$ cat src/rtl/cdc_sched_pkg.sv
// Shared definitions for the CDC transmit scheduler slice.
//   - sched_state_t : scheduler FSM encoding (IDLE/SETUP/HOLD/GAP)
//   - clog2/id_width : sizing helpers for indices and counters
//   - DEFAULT_HOLD/DEFAULT_GAP : default enable high/low lengths
package cdc_sched_pkg;

  typedef enum logic [1:0] {
    S_IDLE  = 2'd0,
    S_SETUP = 2'd1,
    S_HOLD  = 2'd2,
    S_GAP   = 2'd3
  } sched_state_t;

  localparam int DEFAULT_HOLD = 3;
  localparam int DEFAULT_GAP  = 3;

  // Ceiling log2; clog2(1) = 0.
  function automatic int clog2(input int value);
    int r;
    r = 0;
    while ((1 << r) < value) r++;
    return r;
  endfunction

  // Index/counter width that never collapses to zero bits.
  function automatic int id_width(input int value);
    return (clog2(value) < 1) ? 1 : clog2(value);
  endfunction

endpackage

$ cat src/rtl/cdc_rr_arbiter.sv
// Requester arbiter for cdc_tx_scheduler.
// Build option: CDC_ARB_RR_EN defined -> round-robin starting at an internal
// pointer that advances past each winner; undefined -> fixed priority,
// lowest index wins, no pointer state.
// Ports:
//   CLK, RST     : source clock, asynchronous active-low reset
//   req [NREQ]   : request vector
//   advance      : a grant was accepted this cycle
//   grant [NREQ] : one-hot grant (all zero when nothing requests)
//   index        : binary index of the granted requester
module cdc_rr_arbiter
  import cdc_sched_pkg::*;
#(
  parameter int NREQ = 2
) (
  input  logic                      CLK,
  input  logic                      RST,
  input  logic [NREQ-1:0]           req,
  input  logic                      advance,
  output logic [NREQ-1:0]           grant,
  output logic [id_width(NREQ)-1:0] index
);

  localparam int IDW = id_width(NREQ);

  logic found;

`ifdef CDC_ARB_RR_EN
  logic [IDW-1:0] ptr;

  // Pointer moves only on an accept, to the slot just past the winner.
  always_ff @(posedge CLK or negedge RST) begin
    if (!RST) begin
      ptr <= '0;
    end else if (advance) begin
      ptr <= (int'(index) == NREQ - 1) ? '0 : IDW'(int'(index) + 1);
    end
  end

  // Two passes avoid a variable rotate: first search from the pointer
  // upward, then wrap around from index 0.
  always_comb begin
    grant = '0;
    index = '0;
    found = 1'b0;
    for (int i = 0; i < NREQ; i++) begin
      if (!found && req[i] && (i >= int'(ptr))) begin
        found    = 1'b1;
        grant[i] = 1'b1;
        index    = IDW'(i);
      end
    end
    for (int i = 0; i < NREQ; i++) begin
      if (!found && req[i]) begin
        found    = 1'b1;
        grant[i] = 1'b1;
        index    = IDW'(i);
      end
    end
  end
`else
  logic unused_rr_inputs;
  assign unused_rr_inputs = ^{CLK, RST, advance};

  always_comb begin
    grant = '0;
    index = '0;
    found = 1'b0;
    for (int i = 0; i < NREQ; i++) begin
      if (!found && req[i]) begin
        found    = 1'b1;
        grant[i] = 1'b1;
        index    = IDW'(i);
      end
    end
  end
`endif

endmodule

$ cat src/rtl/cdc_tx_scheduler.sv
// Source-domain scheduler feeding a bus-enable data synchronizer.
// Arbitrates NREQ requesters, captures the winner's word onto unsync_bus and
// sequences bus_enable as SETUP(low 1) -> HOLD(high HOLD) -> GAP(low GAP) so
// the destination sees one clean rising edge per word with stable data.
// Build option: CDC_ARB_RR_EN selects round-robin arbitration (default build
// uses fixed lowest-index priority); timing is identical in both builds.
// Ports:
//   CLK, RST    : source clock, asynchronous active-low reset
//   req_valid   : per-requester word available
//   req_data    : packed words, requester i at [i*WIDTH +: WIDTH]
//   req_ready   : one-hot accept, only asserted in IDLE
//   unsync_bus  : registered captured word toward the synchronizer
//   bus_enable  : registered enable level toward the synchronizer
//   grant_id    : index of the last accepted requester
//   busy        : high whenever the FSM is not IDLE
module cdc_tx_scheduler
  import cdc_sched_pkg::*;
#(
  parameter int WIDTH = 8,
  parameter int NREQ  = 2,
  parameter int HOLD  = DEFAULT_HOLD,
  parameter int GAP   = DEFAULT_GAP
) (
  input  logic                      CLK,
  input  logic                      RST,
  input  logic [NREQ-1:0]           req_valid,
  input  logic [NREQ*WIDTH-1:0]     req_data,
  output logic [NREQ-1:0]           req_ready,
  output logic [WIDTH-1:0]          unsync_bus,
  output logic                      bus_enable,
  output logic [id_width(NREQ)-1:0] grant_id,
  output logic                      busy
);

  localparam int IDW = id_width(NREQ);
  localparam int CW  = id_width(((HOLD > GAP) ? HOLD : GAP) + 1);

  sched_state_t   state;
  sched_state_t   next_state;
  logic [CW-1:0]  cnt;
  logic [NREQ-1:0] grant;
  logic [IDW-1:0] grant_idx;
  logic           accept;
  logic [WIDTH-1:0] sel_word;

  cdc_rr_arbiter #(
    .NREQ(NREQ)
  ) u_arb (
    .CLK    (CLK),
    .RST    (RST),
    .req    (req_valid),
    .advance(accept),
    .grant  (grant),
    .index  (grant_idx)
  );

  // One-hot grant selects the captured word without a variable part-select.
  always_comb begin
    sel_word = '0;
    for (int i = 0; i < NREQ; i++) begin
      if (grant[i]) sel_word = req_data[i*WIDTH +: WIDTH];
    end
  end

  always_comb begin
    next_state = state;
    req_ready  = '0;
    accept     = 1'b0;
    case (state)
      S_IDLE: begin
        req_ready = grant;
        if (|req_valid) begin
          accept     = 1'b1;
          next_state = S_SETUP;
        end
      end
      S_SETUP: next_state = S_HOLD;
      S_HOLD:  if (cnt == '0) next_state = S_GAP;
      S_GAP:   if (cnt == '0) next_state = S_IDLE;
      default: next_state = S_IDLE;
    endcase
  end

  always_ff @(posedge CLK or negedge RST) begin
    if (!RST) state <= S_IDLE;
    else      state <= next_state;
  end

  // Loaded on entry to HOLD and to GAP; the phase ends when it reads zero,
  // so a length of 1 loads 0 and lasts exactly one cycle.
  always_ff @(posedge CLK or negedge RST) begin
    if (!RST) begin
      cnt <= '0;
    end else if (state == S_SETUP) begin
      cnt <= CW'(HOLD - 1);
    end else if ((state == S_HOLD) && (cnt == '0)) begin
      cnt <= CW'(GAP - 1);
    end else if (cnt != '0) begin
      cnt <= cnt - CW'(1);
    end
  end

  // bus_enable is registered from the next state so it is a clean flop
  // output; the word is only replaced on an accept, freezing it through GAP.
  always_ff @(posedge CLK or negedge RST) begin
    if (!RST) begin
      bus_enable <= 1'b0;
      unsync_bus <= '0;
      grant_id   <= '0;
    end else begin
      bus_enable <= (next_state == S_HOLD);
      if (accept) begin
        unsync_bus <= sel_word;
        grant_id   <= grant_idx;
      end
    end
  end

  assign busy = (state != S_IDLE);

endmodule

$ cat config.mk
export PLATFORM = asap7
export DESIGN_NAME = cdc_tx_scheduler
export DESIGN_NICKNAME = d
export VERILOG_FILES = /design/src/rtl/cdc_sched_pkg.sv /design/src/rtl/cdc_rr_arbiter.sv /design/src/rtl/cdc_tx_scheduler.sv
export SDC_FILE = /design/constraint.sdc
export NUM_CORES = 1
export LEC_CHECK = 0
export BUFFER_PORTS_ARGS = -buffer_cell BUFx2_ASAP7_75t_R
export CORE_MARGIN = 1.5
export CORE_UTILIZATION = 50
export CORNER = TC
export CTS_CLUSTER_SIZE = 25
export DETAILED_ROUTE_END_ITERATION = 8
export GPL_ROUTABILITY_DRIVEN = 1
export PLACE_DENSITY = 0.92
export SLEW_MARGIN = 40
export SYNTH_ARGS = -nofsm -noshare
export SYNTH_HDL_FRONTEND = slang
export SYNTH_SLANG_ARGS = --single-unit
$ cat constraint.sdc
# times in ps, capacitances in fF
create_clock -name CLK -period 272 [get_ports CLK]
set_clock_uncertainty 15 [all_clocks]
set_input_delay 40.8 -clock CLK [delete_from_list [all_inputs] [get_ports CLK]]
set_output_delay 40.8 -clock CLK [all_outputs]
set_load 2 [all_outputs]
==> results_dict.tcl, run 1 <==
set metrics [dict create \
    rsz0062_at_grt "false" \
    io_buffers 32 \
    cts_root_buf "BUFx2" \
    path_cells "NAND2x2 > BUFx2" \
    layout.nets 160 \
    yosysSeqAreaShare_pct 43.6 \
    power.density_mw_per_mm2 22000 \
    final_cell_mix "37 x BUFx2, 15 x NAND2x1, 14 x INVx1, 14 x DFFASRHQNx1, 14 x TIEHIx1" \
    synth_compound_area_share_pct 22.6 \
    synth-simple-area-share_pct 19.4 \
    cp-startpoint "state[1]" \
    via_per_inst 5.58 \
    insertion_delay_ps 43 \
    mostFrequentLayoutCell "BUFx2" \
    power.switching_uw 136 \
    drtIter0Drc 29 \
    antennaDiodeCount 0 \
    yosysWarnings 1 \
    row_count 17 \
    crit_fanout 11 \
    p_comb_share_pct 51.8 \
    track_usage_pct 5.38 \
    crit_buf_inv 1 \
    slew_violations 0 \
    cts_buffer_depth 2 \
    grt_max_degree 18 \
    finalHoldViolations 0 \
    synth_comb_area_leader "compound AO/OA/AOI/OAI gates" \
    ys_seq_elements 14 \
    clock-sinks 14 \
    fin_util_pct 73.2 \
    max_slew_margin_pct 77.9 \
    grt_pass1_vias 933 \
    cp.arrival_ps 207 \
    drtAntennaViolNets 0 \
    static-leakage-power_uw 0.0111 \
    dr.pass1.iters 3 \
    cts_buffers 3 \
    grt_first_pass_wirelength_um 418 \
    setup-violations-final 0 \
    grt_overflow_total 0 \
    die_h_um 7.93 \
    worst-slew-pin-transition_ps 70.7 \
    outcome "completed" \
    swShare_pct 37.5 \
    drive_above_1_share_pct 46.8 \
    reg2reg_from "state[0]" \
    start_kind "flip-flop" \
    fin_crit_ps 263 \
    cpPeakStageDelay_ps 88 \
    synth-adder-area-share_pct 0 \
    p_int_uw 227 \
    routed-via-count 966 \
    worstPathRequired_ps 216 \
    ir_drop_mv 10.5 \
    cts_tree "done" \
    critPathTopFamily "flip-flops" \
    cts-resized-gates 0 \
    hp-class "in2reg" \
    areaGrowthSynthToFinish_pct 35.7 \
    hpwl_um 207 \
    initial_core_util_pct 54.0 \
    routedWlPerCell_um 1.54 \
    syn_inst 86 \
    die_w_um 7.93 \
    syn_area_um2 12.2 \
    ios 33 \
    pwr-share-seq_pct 36.1 \
    drv_cap 0 \
    drc 0 \
    synth_xor_area_share_pct 1.32 \
    synthDistinctLibCells 20 \
    clkTransAtPathRegs_ps 27 \
    clkPwrFrac_pct 12.0 \
    slowest_stage "DFFASRHQNx1" \
    finalCritPeriodShare_pct 96.6 \
    die_area_um2 62.9 \
    hp-start "req_data[1]" \
    cts_max_level 1 \
    cp-end-kind "output port" \
    criticalPathCategory "reg2out" \
    finalSetupTns_ps 0 \
    syn_avg_cell_area_um2 0.142 \
    clock.fmax_ghz 3.81 \
    wirelength_um 267 \
    gp_congestion 0.459 \
    core_area_um2 22.6 \
]
[state kept, by name (all words and copies together), names as in the netlist]
name,cells
state,2
bus_enable,1
cnt,2
grant_id,1
unsync_bus,8
[path summary, 6_finish.rpt]
check / slack, ps / cells after the start / to
setup / recovery: 9 / 2 / busy
hold / removal: 6 / 2 / unsync_bus[1]
setup reg to reg: 26 / 4 / unsync_bus[6]
hold reg to reg: 41 / 1 / unsync_bus[4]
max in group asynchronous: 209 / 3 / unsync_bus[6]
min in group asynchronous: 12 / 3 / unsync_bus[1]
[logic make-up after synthesis]
family | Yosys count
compound gates | 23
xor+xnor | 1
buf+inv | 21
flops | 14
other cells | 1
simple gates | 26
[area by class of cell]
| type | count | area, um2 |
|---|---|---|
| Fill cell | 122 | 6.04 |
| Sequential cell | 14 | 5.31 |
| Multi-Input combinational cell | 50 | 5.28 |
| Timing Repair Buffer | 43 | 3.32 |
| Tap cell | 34 | 0.991 |
| Inverter | 14 | 0.612 |
| Tie cell | 14 | 0.612 |
| Clock buffer | 4 | 0.394 |
[cells in the mapped netlist, drive strengths merged]
library cell  count  share of area (%)
XNOR2             1                1.3
NAND2            16                 12
AND3              1               0.72
AND4              2                1.7
DFFASRHQN        14                 44
INV              14                5.0
OA211             2                1.9
OAI22             8                9.6
OA21              9                7.5
TIEHI             1               0.36
OR3               1               0.72
AO21              3                2.3
AO221             1                1.3
NOR2              3                2.2
AND2              3                2.2
BUF               7                7.7
[stage by stage]
step	cells	power, uW	hold slack, ps	area, um2	setup WS (ps)
global placement	158	288	33.3	15.1	30.3
finish	173	364	6.17	16.5	9.22
CTS	167	349	5.62	16.0	1.21
detailed placement	158	293	34.0	15.1	25.5
global route	173	376	4.37	16.5	0.105
floorplan	99	264	4.64	12.7	64.8
[timing repair]
action | 4_1_cts | 5_1_grt
pin swaps | 0 | 1
endpoints found under the setup margin | 2 | 1
setup buffers | 3 | 6
hold buffers | 2 | 0
endpoints found under the hold margin | 14 | 0
[per-layer routing]
metal	global-route usage, %	wire length, um	vias to the layer above
M4	1.57	23	29
M1	-	-	368
M7	0	0	-
M3	11.5	138	69
M5	3.89	28	0
M6	0	0	0
M2	9.28	76	500
[power groups by stage]
stage               sequential [uW]  combinational, uW  clock, uW
floorplan                       128                135          0
global placement                137                151          0
detailed placement              139                154          0
CTS                             131                173       44.2
global route                    133                197       46.2
finish                          131                188       43.8
Note: power is estimated with default switching activity, not from simulation.
==> run 2: changes to the inputs <==
==> constraint.sdc (replaced) <==
# times in ps, capacitances in fF
create_clock -name CLK -period 272 [get_ports CLK]
set_clock_uncertainty 15 [all_clocks]
set_input_delay 81.6 -clock CLK [delete_from_list [all_inputs] [get_ports CLK]]
set_output_delay 81.6 -clock CLK [all_outputs]
set_load 2 [all_outputs]
==> run 2 against run 1 <==
Compared with the run above:
- the run now ends with setup timing unresolved
- count of clock-buffer cells in the layout fell by 1
- utilization shrank 1.2 points
- first-iteration DRC count is 38% higher
- via count down 0.62%
- fmax is 5.4% lower
- combinational power barely moved
- critical path depth unchanged
- cell area down 1.6%
- total power fell by 5.0%
- global-route usage grew 0.16 points
- non-clock buffer count fell by 4
- largest cell class unchanged
- largest power group unchanged
- critical path type unchanged
==> results_dict.tcl, run 2 (synthesis results as in run 1) <==
set metrics [dict create \
    clock.fmax_ghz 3.60 \
    clkPwrFrac_pct 8.7 \
    largestRegisters "unsync_bus: 8 flops, cnt: 2 flops, state: 2 flops" \
    swShare_pct 38.3 \
    clock-sinks 14 \
    drc 0 \
    m2_length_um 74 \
    dr.pass1.iters 2 \
    wirelength_um 268 \
    layout.nets 156 \
    worstPathRequired_ps 175 \
    antennaDiodeCount 0 \
    fillCellCount 118 \
    drv_cap 0 \
    p_comb_share_pct 53.8 \
    final_area_um2 16.3 \
    initial_core_util_pct 54.0 \
    largest_reg_flops 8 \
    finalCritPeriodShare_pct 102 \
    rsz0062_at_grt "true" \
    hpwl_um 216 \
    die_area_um2 62.9 \
    crit_fanout 5 \
    start_kind "flip-flop" \
    die_h_um 7.93 \
    gp_congestion 0.493 \
    hold-worst-slack_ps 23.8 \
    track_usage_pct 5.54 \
    dp_cells 162 \
    crit_buf_inv 1 \
    cts_tree "done" \
    drive_above_1_share_pct 45.5 \
    slowest_stage "DFFASRHQNx1" \
    cts_max_level 1 \
    grt_max_degree 16 \
    p_int_uw 213 \
    final_cell_mix "32 x BUFx2, 15 x NAND2x1, 14 x INVx1, 14 x DFFASRHQNx1, 14 x TIEHIx1" \
    dp_slack_ps 11.1 \
    areaGrowthSynthToFinish_pct 33.5 \
    insertion_delay_ps 41 \
    die_w_um 7.93 \
    setup-violations-final 2 \
    max_slew_margin_pct 80.1 \
    cts_buffers 3 \
    routedWlPerCell_um 1.60 \
    ff_latch_area_um2 5.31 \
    grt_overflow_total 0 \
    drtIter0Drc 40 \
    cpPeakStageDelay_ps 77 \
    cts_buffer_depth 2 \
    cp.arrival_ps 181 \
    fin_crit_ps 278 \
    cp-end-kind "output port" \
    power.switching_uw 132 \
    grt_pass1_vias 955 \
    ir_drop_mv 7.57 \
    clkTransAtPathRegs_ps 25 \
    pwr-share-seq_pct 37.5 \
    drtAntennaViolNets 0 \
    hp-class "in2async" \
    grt_first_pass_wirelength_um 424 \
    ios 33 \
    static-leakage-power_uw 0.0109 \
    finalHoldViolations 0 \
    io_buffers 32 \
    row_count 17 \
    wl_m4_um 20 \
    final-instance-count-excl-fill 168 \
    placed_area_um2 15.5 \
    cts_root_buf "BUFx2" \
    outcome "complete, but fails checks" \
    layout_setup_ws_ps -5.86 \
    route.m3.wl_um 147 \
    core_area_um2 22.6 \
    largest_register "unsync_bus" \
    routed-via-count 960 \
    mostFrequentLayoutCell "BUFx2" \
    violations "setup timing" \
    power.density_mw_per_mm2 21200 \
    multiInputGateArea_um2 5.29 \
    hold_buffers 0 \
    path_cells "AND3x2 > BUFx6f" \
    worst-slew-pin-transition_ps 63.8 \
    slew_violations 0 \
    criticalPathCategory "reg2out" \
    critPathTopFamily "flip-flops" \
    via_per_inst 5.71 \
]
-- run 2: cell types whose count changed in the layout (fill, tap and decap cells not counted), sizes merged --
cell,before,now
BUF,47,42
-- run 2: area by class of cell --
class                   instances  share of cell area (%)
flip-flops and latches         14                    32.6
multi-input cells              50                    32.6
repair buffers                 39                    19.8
well taps                      34                    6.10
inverters                      14                    3.77
tie cells                      14                    3.77
clock buffers                   3                    1.35
-- run 2: path summary, 6_finish.rpt --
check | start | to | slack, ps | cells past startpoint
setup / recovery | state[0] | req_ready[0] | -6 | 2
hold / removal | RST | unsync_bus[4] | 24 | 1
setup reg to reg | state[0] | unsync_bus[1] | 37 | 5
hold reg to reg | unsync_bus[6] | unsync_bus[6] | 41 | 1
max in group asynchronous | RST | cnt[1] | 198 | 1
min in group CLK | unsync_bus[6] | unsync_bus[6] | 41 | 1
-- run 2: what timing repair did --
item / in CTS / in global routing
resized for setup: 6 / 0
setup buffers: 2 / 1
pin swaps: 3 / 0
setup endpoints to repair: 3 / 3
endpoints found under the hold margin: 0 / 0
-- run 2: power groups by stage --
stage / clock [uW] / sequential [uW] / combinational (uW)
3_5_place_dp: 0 / 135 / 164
2_1_floorplan: 0 / 128 / 135
3_3_place_gp: 0 / 134 / 161
5_1_grt: 32.3 / 132 / 194
4_1_cts: 30.1 / 130 / 184
6_report: 30.2 / 130 / 186
-- run 2: stage by stage --
stage	total power [uW]	utilization (%)	TNS (ps)
finish	345	72.1	-11.0
global route	358	72.1	-26.5
CTS	344	71.7	-10.7
detailed placement	300	68.6	0
global placement	295	68.6	0
floorplan	264	-	0
-- run 2: metal layers --
metal	track usage (%)	part of all wire, %	vias up
M6	0	0	0
M1	-	-	359
M2	9.14	28	511
M5	3.33	9.7	0
M4	1.57	7.5	29
M3	12.8	55	61
M7	0	0	-
-- run 2: worst reg2reg max path: stages (launching register included) --
cell and delay (ps):
DFFASRHQNx1 79, BUFx6f 30, NAND2x2 12, BUFx3 19
BUFx3 29, AO221x2 38
==> run 3: changes to the inputs <==
REMOVE_ABC_BUFFERS = 1   (was unset)
==> run 3 against run 2 <==
Compared with the run above:
- cell count grew 1.2%
- the flow still finishes with violations (setup timing)
- critical endpoint is now busy
- count of clock-buffer cells in the layout increased by 1
- utilization grew 0.91 points
- highest routed layer unchanged
- die area did not move
==> results_dict.tcl, run 3 (synthesis results as in run 1) <==
set metrics [dict create \
    start_kind "flip-flop" \
    grt_first_pass_wirelength_um 417 \
    gp_congestion 0.466 \
    mostFrequentLayoutCell "BUFx2" \
    wirelength_um 259 \
    outcome "complete, but fails checks" \
    grt_pass1_vias 911 \
    antennaDiodeCount 0 \
    dr.pass1.iters 3 \
    clock-sinks 14 \
    clkPwrFrac_pct 12.2 \
    crit_fanout 5 \
    cp.arrival_ps 179 \
    worst-slew-pin-transition_ps 60.3 \
    drc 0 \
    drv_cap 0 \
    cts_max_level 1 \
    static-leakage-power_uw 0.0111 \
    layout.nets 157 \
    grt_overflow_total 0 \
    r2r.worst_path.cells 5 \
    ios 33 \
    power.density_mw_per_mm2 21700 \
    setup-violations-final 2 \
    via_per_inst 5.49 \
    final_cell_mix "32 x BUFx2, 15 x NAND2x1, 14 x INVx1, 14 x DFFASRHQNx1, 14 x TIEHIx1" \
    die_w_um 7.93 \
    cts_root_buf "BUFx2" \
    violations "setup timing" \
    drive_above_1_share_pct 46.3 \
    fin_util_pct 73.0 \
    power.switching_uw 133 \
    largestRegisters "unsync_bus: 8 flops, cnt: 2 flops, state: 2 flops" \
    finalHoldViolations 0 \
    row_count 17 \
    core_area_um2 22.6 \
    largest_register "unsync_bus" \
    p_comb_share_pct 51.8 \
    initial_core_util_pct 54.0 \
    areaGrowthSynthToFinish_pct 35.2 \
    multiInputGateArea_um2 5.29 \
    max_slew_margin_pct 81.2 \
    reg2reg_from "state[0]" \
    rsz0062_at_grt "true" \
    largest_reg_flops 8 \
    clkTransAtPathRegs_ps 27 \
    ir_drop_mv 8.25 \
    hpwl_um 214 \
    swShare_pct 37.2 \
    fin_crit_ps 276 \
    die_area_um2 62.9 \
    cp-startpoint "state[0]" \
    layout_setup_ws_ps -3.53 \
    slew_violations 0 \
    clock.fmax_ghz 3.63 \
    drtIter0Drc 10 \
    finalCritPeriodShare_pct 101 \
    routed-via-count 934 \
    pwr-share-seq_pct 36.0 \
    hp-class "in2async" \
    fillCellCount 114 \
    cts_buffer_depth 2 \
    die_h_um 7.93 \
    cts_buffers 3 \
    insertion_delay_ps 43 \
    cp-end-kind "output port" \
    finalSetupTns_ps -5.42 \
    grt_max_degree 16 \
    cts_tree "done" \
    io_buffers 32 \
    criticalPathCategory "reg2out" \
    drtAntennaViolNets 0 \
    p_int_uw 224 \
    worstPathRequired_ps 175 \
    ff_latch_area_um2 5.31 \
    track_usage_pct 5.41 \
    routedWlPerCell_um 1.52 \
]
## run 3: cell count changes in the layout (fill, tap and decap cells not counted), sizes merged
cell,change
BUF,+2
## run 3: what timing repair did
item,in CTS,in global routing
hold buffers,0,0
pin swaps,2,1
hold endpoints to repair,0,0
endpoints found under the setup margin,3,3
setup buffers,1,2
resized for setup,5,1
## run 3: critical path: stages, from the launching register on
cell	delay (ps)
DFFASRHQNx1	76
BUFx3	29
NAND2x2	12
BUFx6f	18
## run 3: layout make-up
| type | count | area share (%) |
|---|---|---|
| multi-input cells | 50 | 32.2 |
| inverters | 14 | 3.72 |
| well taps | 34 | 6.02 |
| flip-flops and latches | 14 | 32.2 |
| tie cells | 14 | 3.72 |
| repair buffers | 40 | 19.8 |
| clock buffers | 4 | 2.39 |
## run 3: power by group through the flow
stage                     Sequential (uW)  Combinational [uW]  Clock [uW]
after floorplan                       134                 110           0
after global placement                130                 167           0
after detailed placement              131                 171           0
after CTS                             128                 180        43.8
after global routing                  130                 194        45.8
final                                 128                 185        43.5
## run 3: path summary, 6_finish.rpt
| kind | slack [ps] | end |
|---|---|---|
| worst max register to register | 49 | unsync_bus[1] |
| worst max-delay path | -4 | busy |
| worst min register to register | 41 | unsync_bus[2] |
| max in group asynchronous | 200 | unsync_bus[0] |
| min in group CLK | 41 | unsync_bus[2] |
| worst min-delay path | 23 | state[0] |
## run 3: routing by layer
metal / part of all wire, % / wire length [um] / track usage, % / vias to the layer above
M7: 0 / 0 / 0 / -
M6: 0 / 0 / 0 / 0
M2: 28 / 73 / 9.73 / 490
M3: 53 / 137 / 11.6 / 56
M4: 8.9 / 23 / 1.23 / 26
M1: - / - / - / 362
M5: 9.3 / 24 / 3.82 / 0
## run 3: metrics by stage
stage	setup WS (ps)	hold WS, ps	total power [uW]	std cells	instance area (um2)
after CTS	-2.96	23.0	352	168	16.3
final	-3.53	22.9	357	170	16.5
after floorplan	30.0	40.1	244	92	11.8
after global routing	-8.69	23.0	370	170	16.5
after detailed placement	9.23	42.2	302	163	15.6
after global placement	11.8	42.1	297	163	15.6
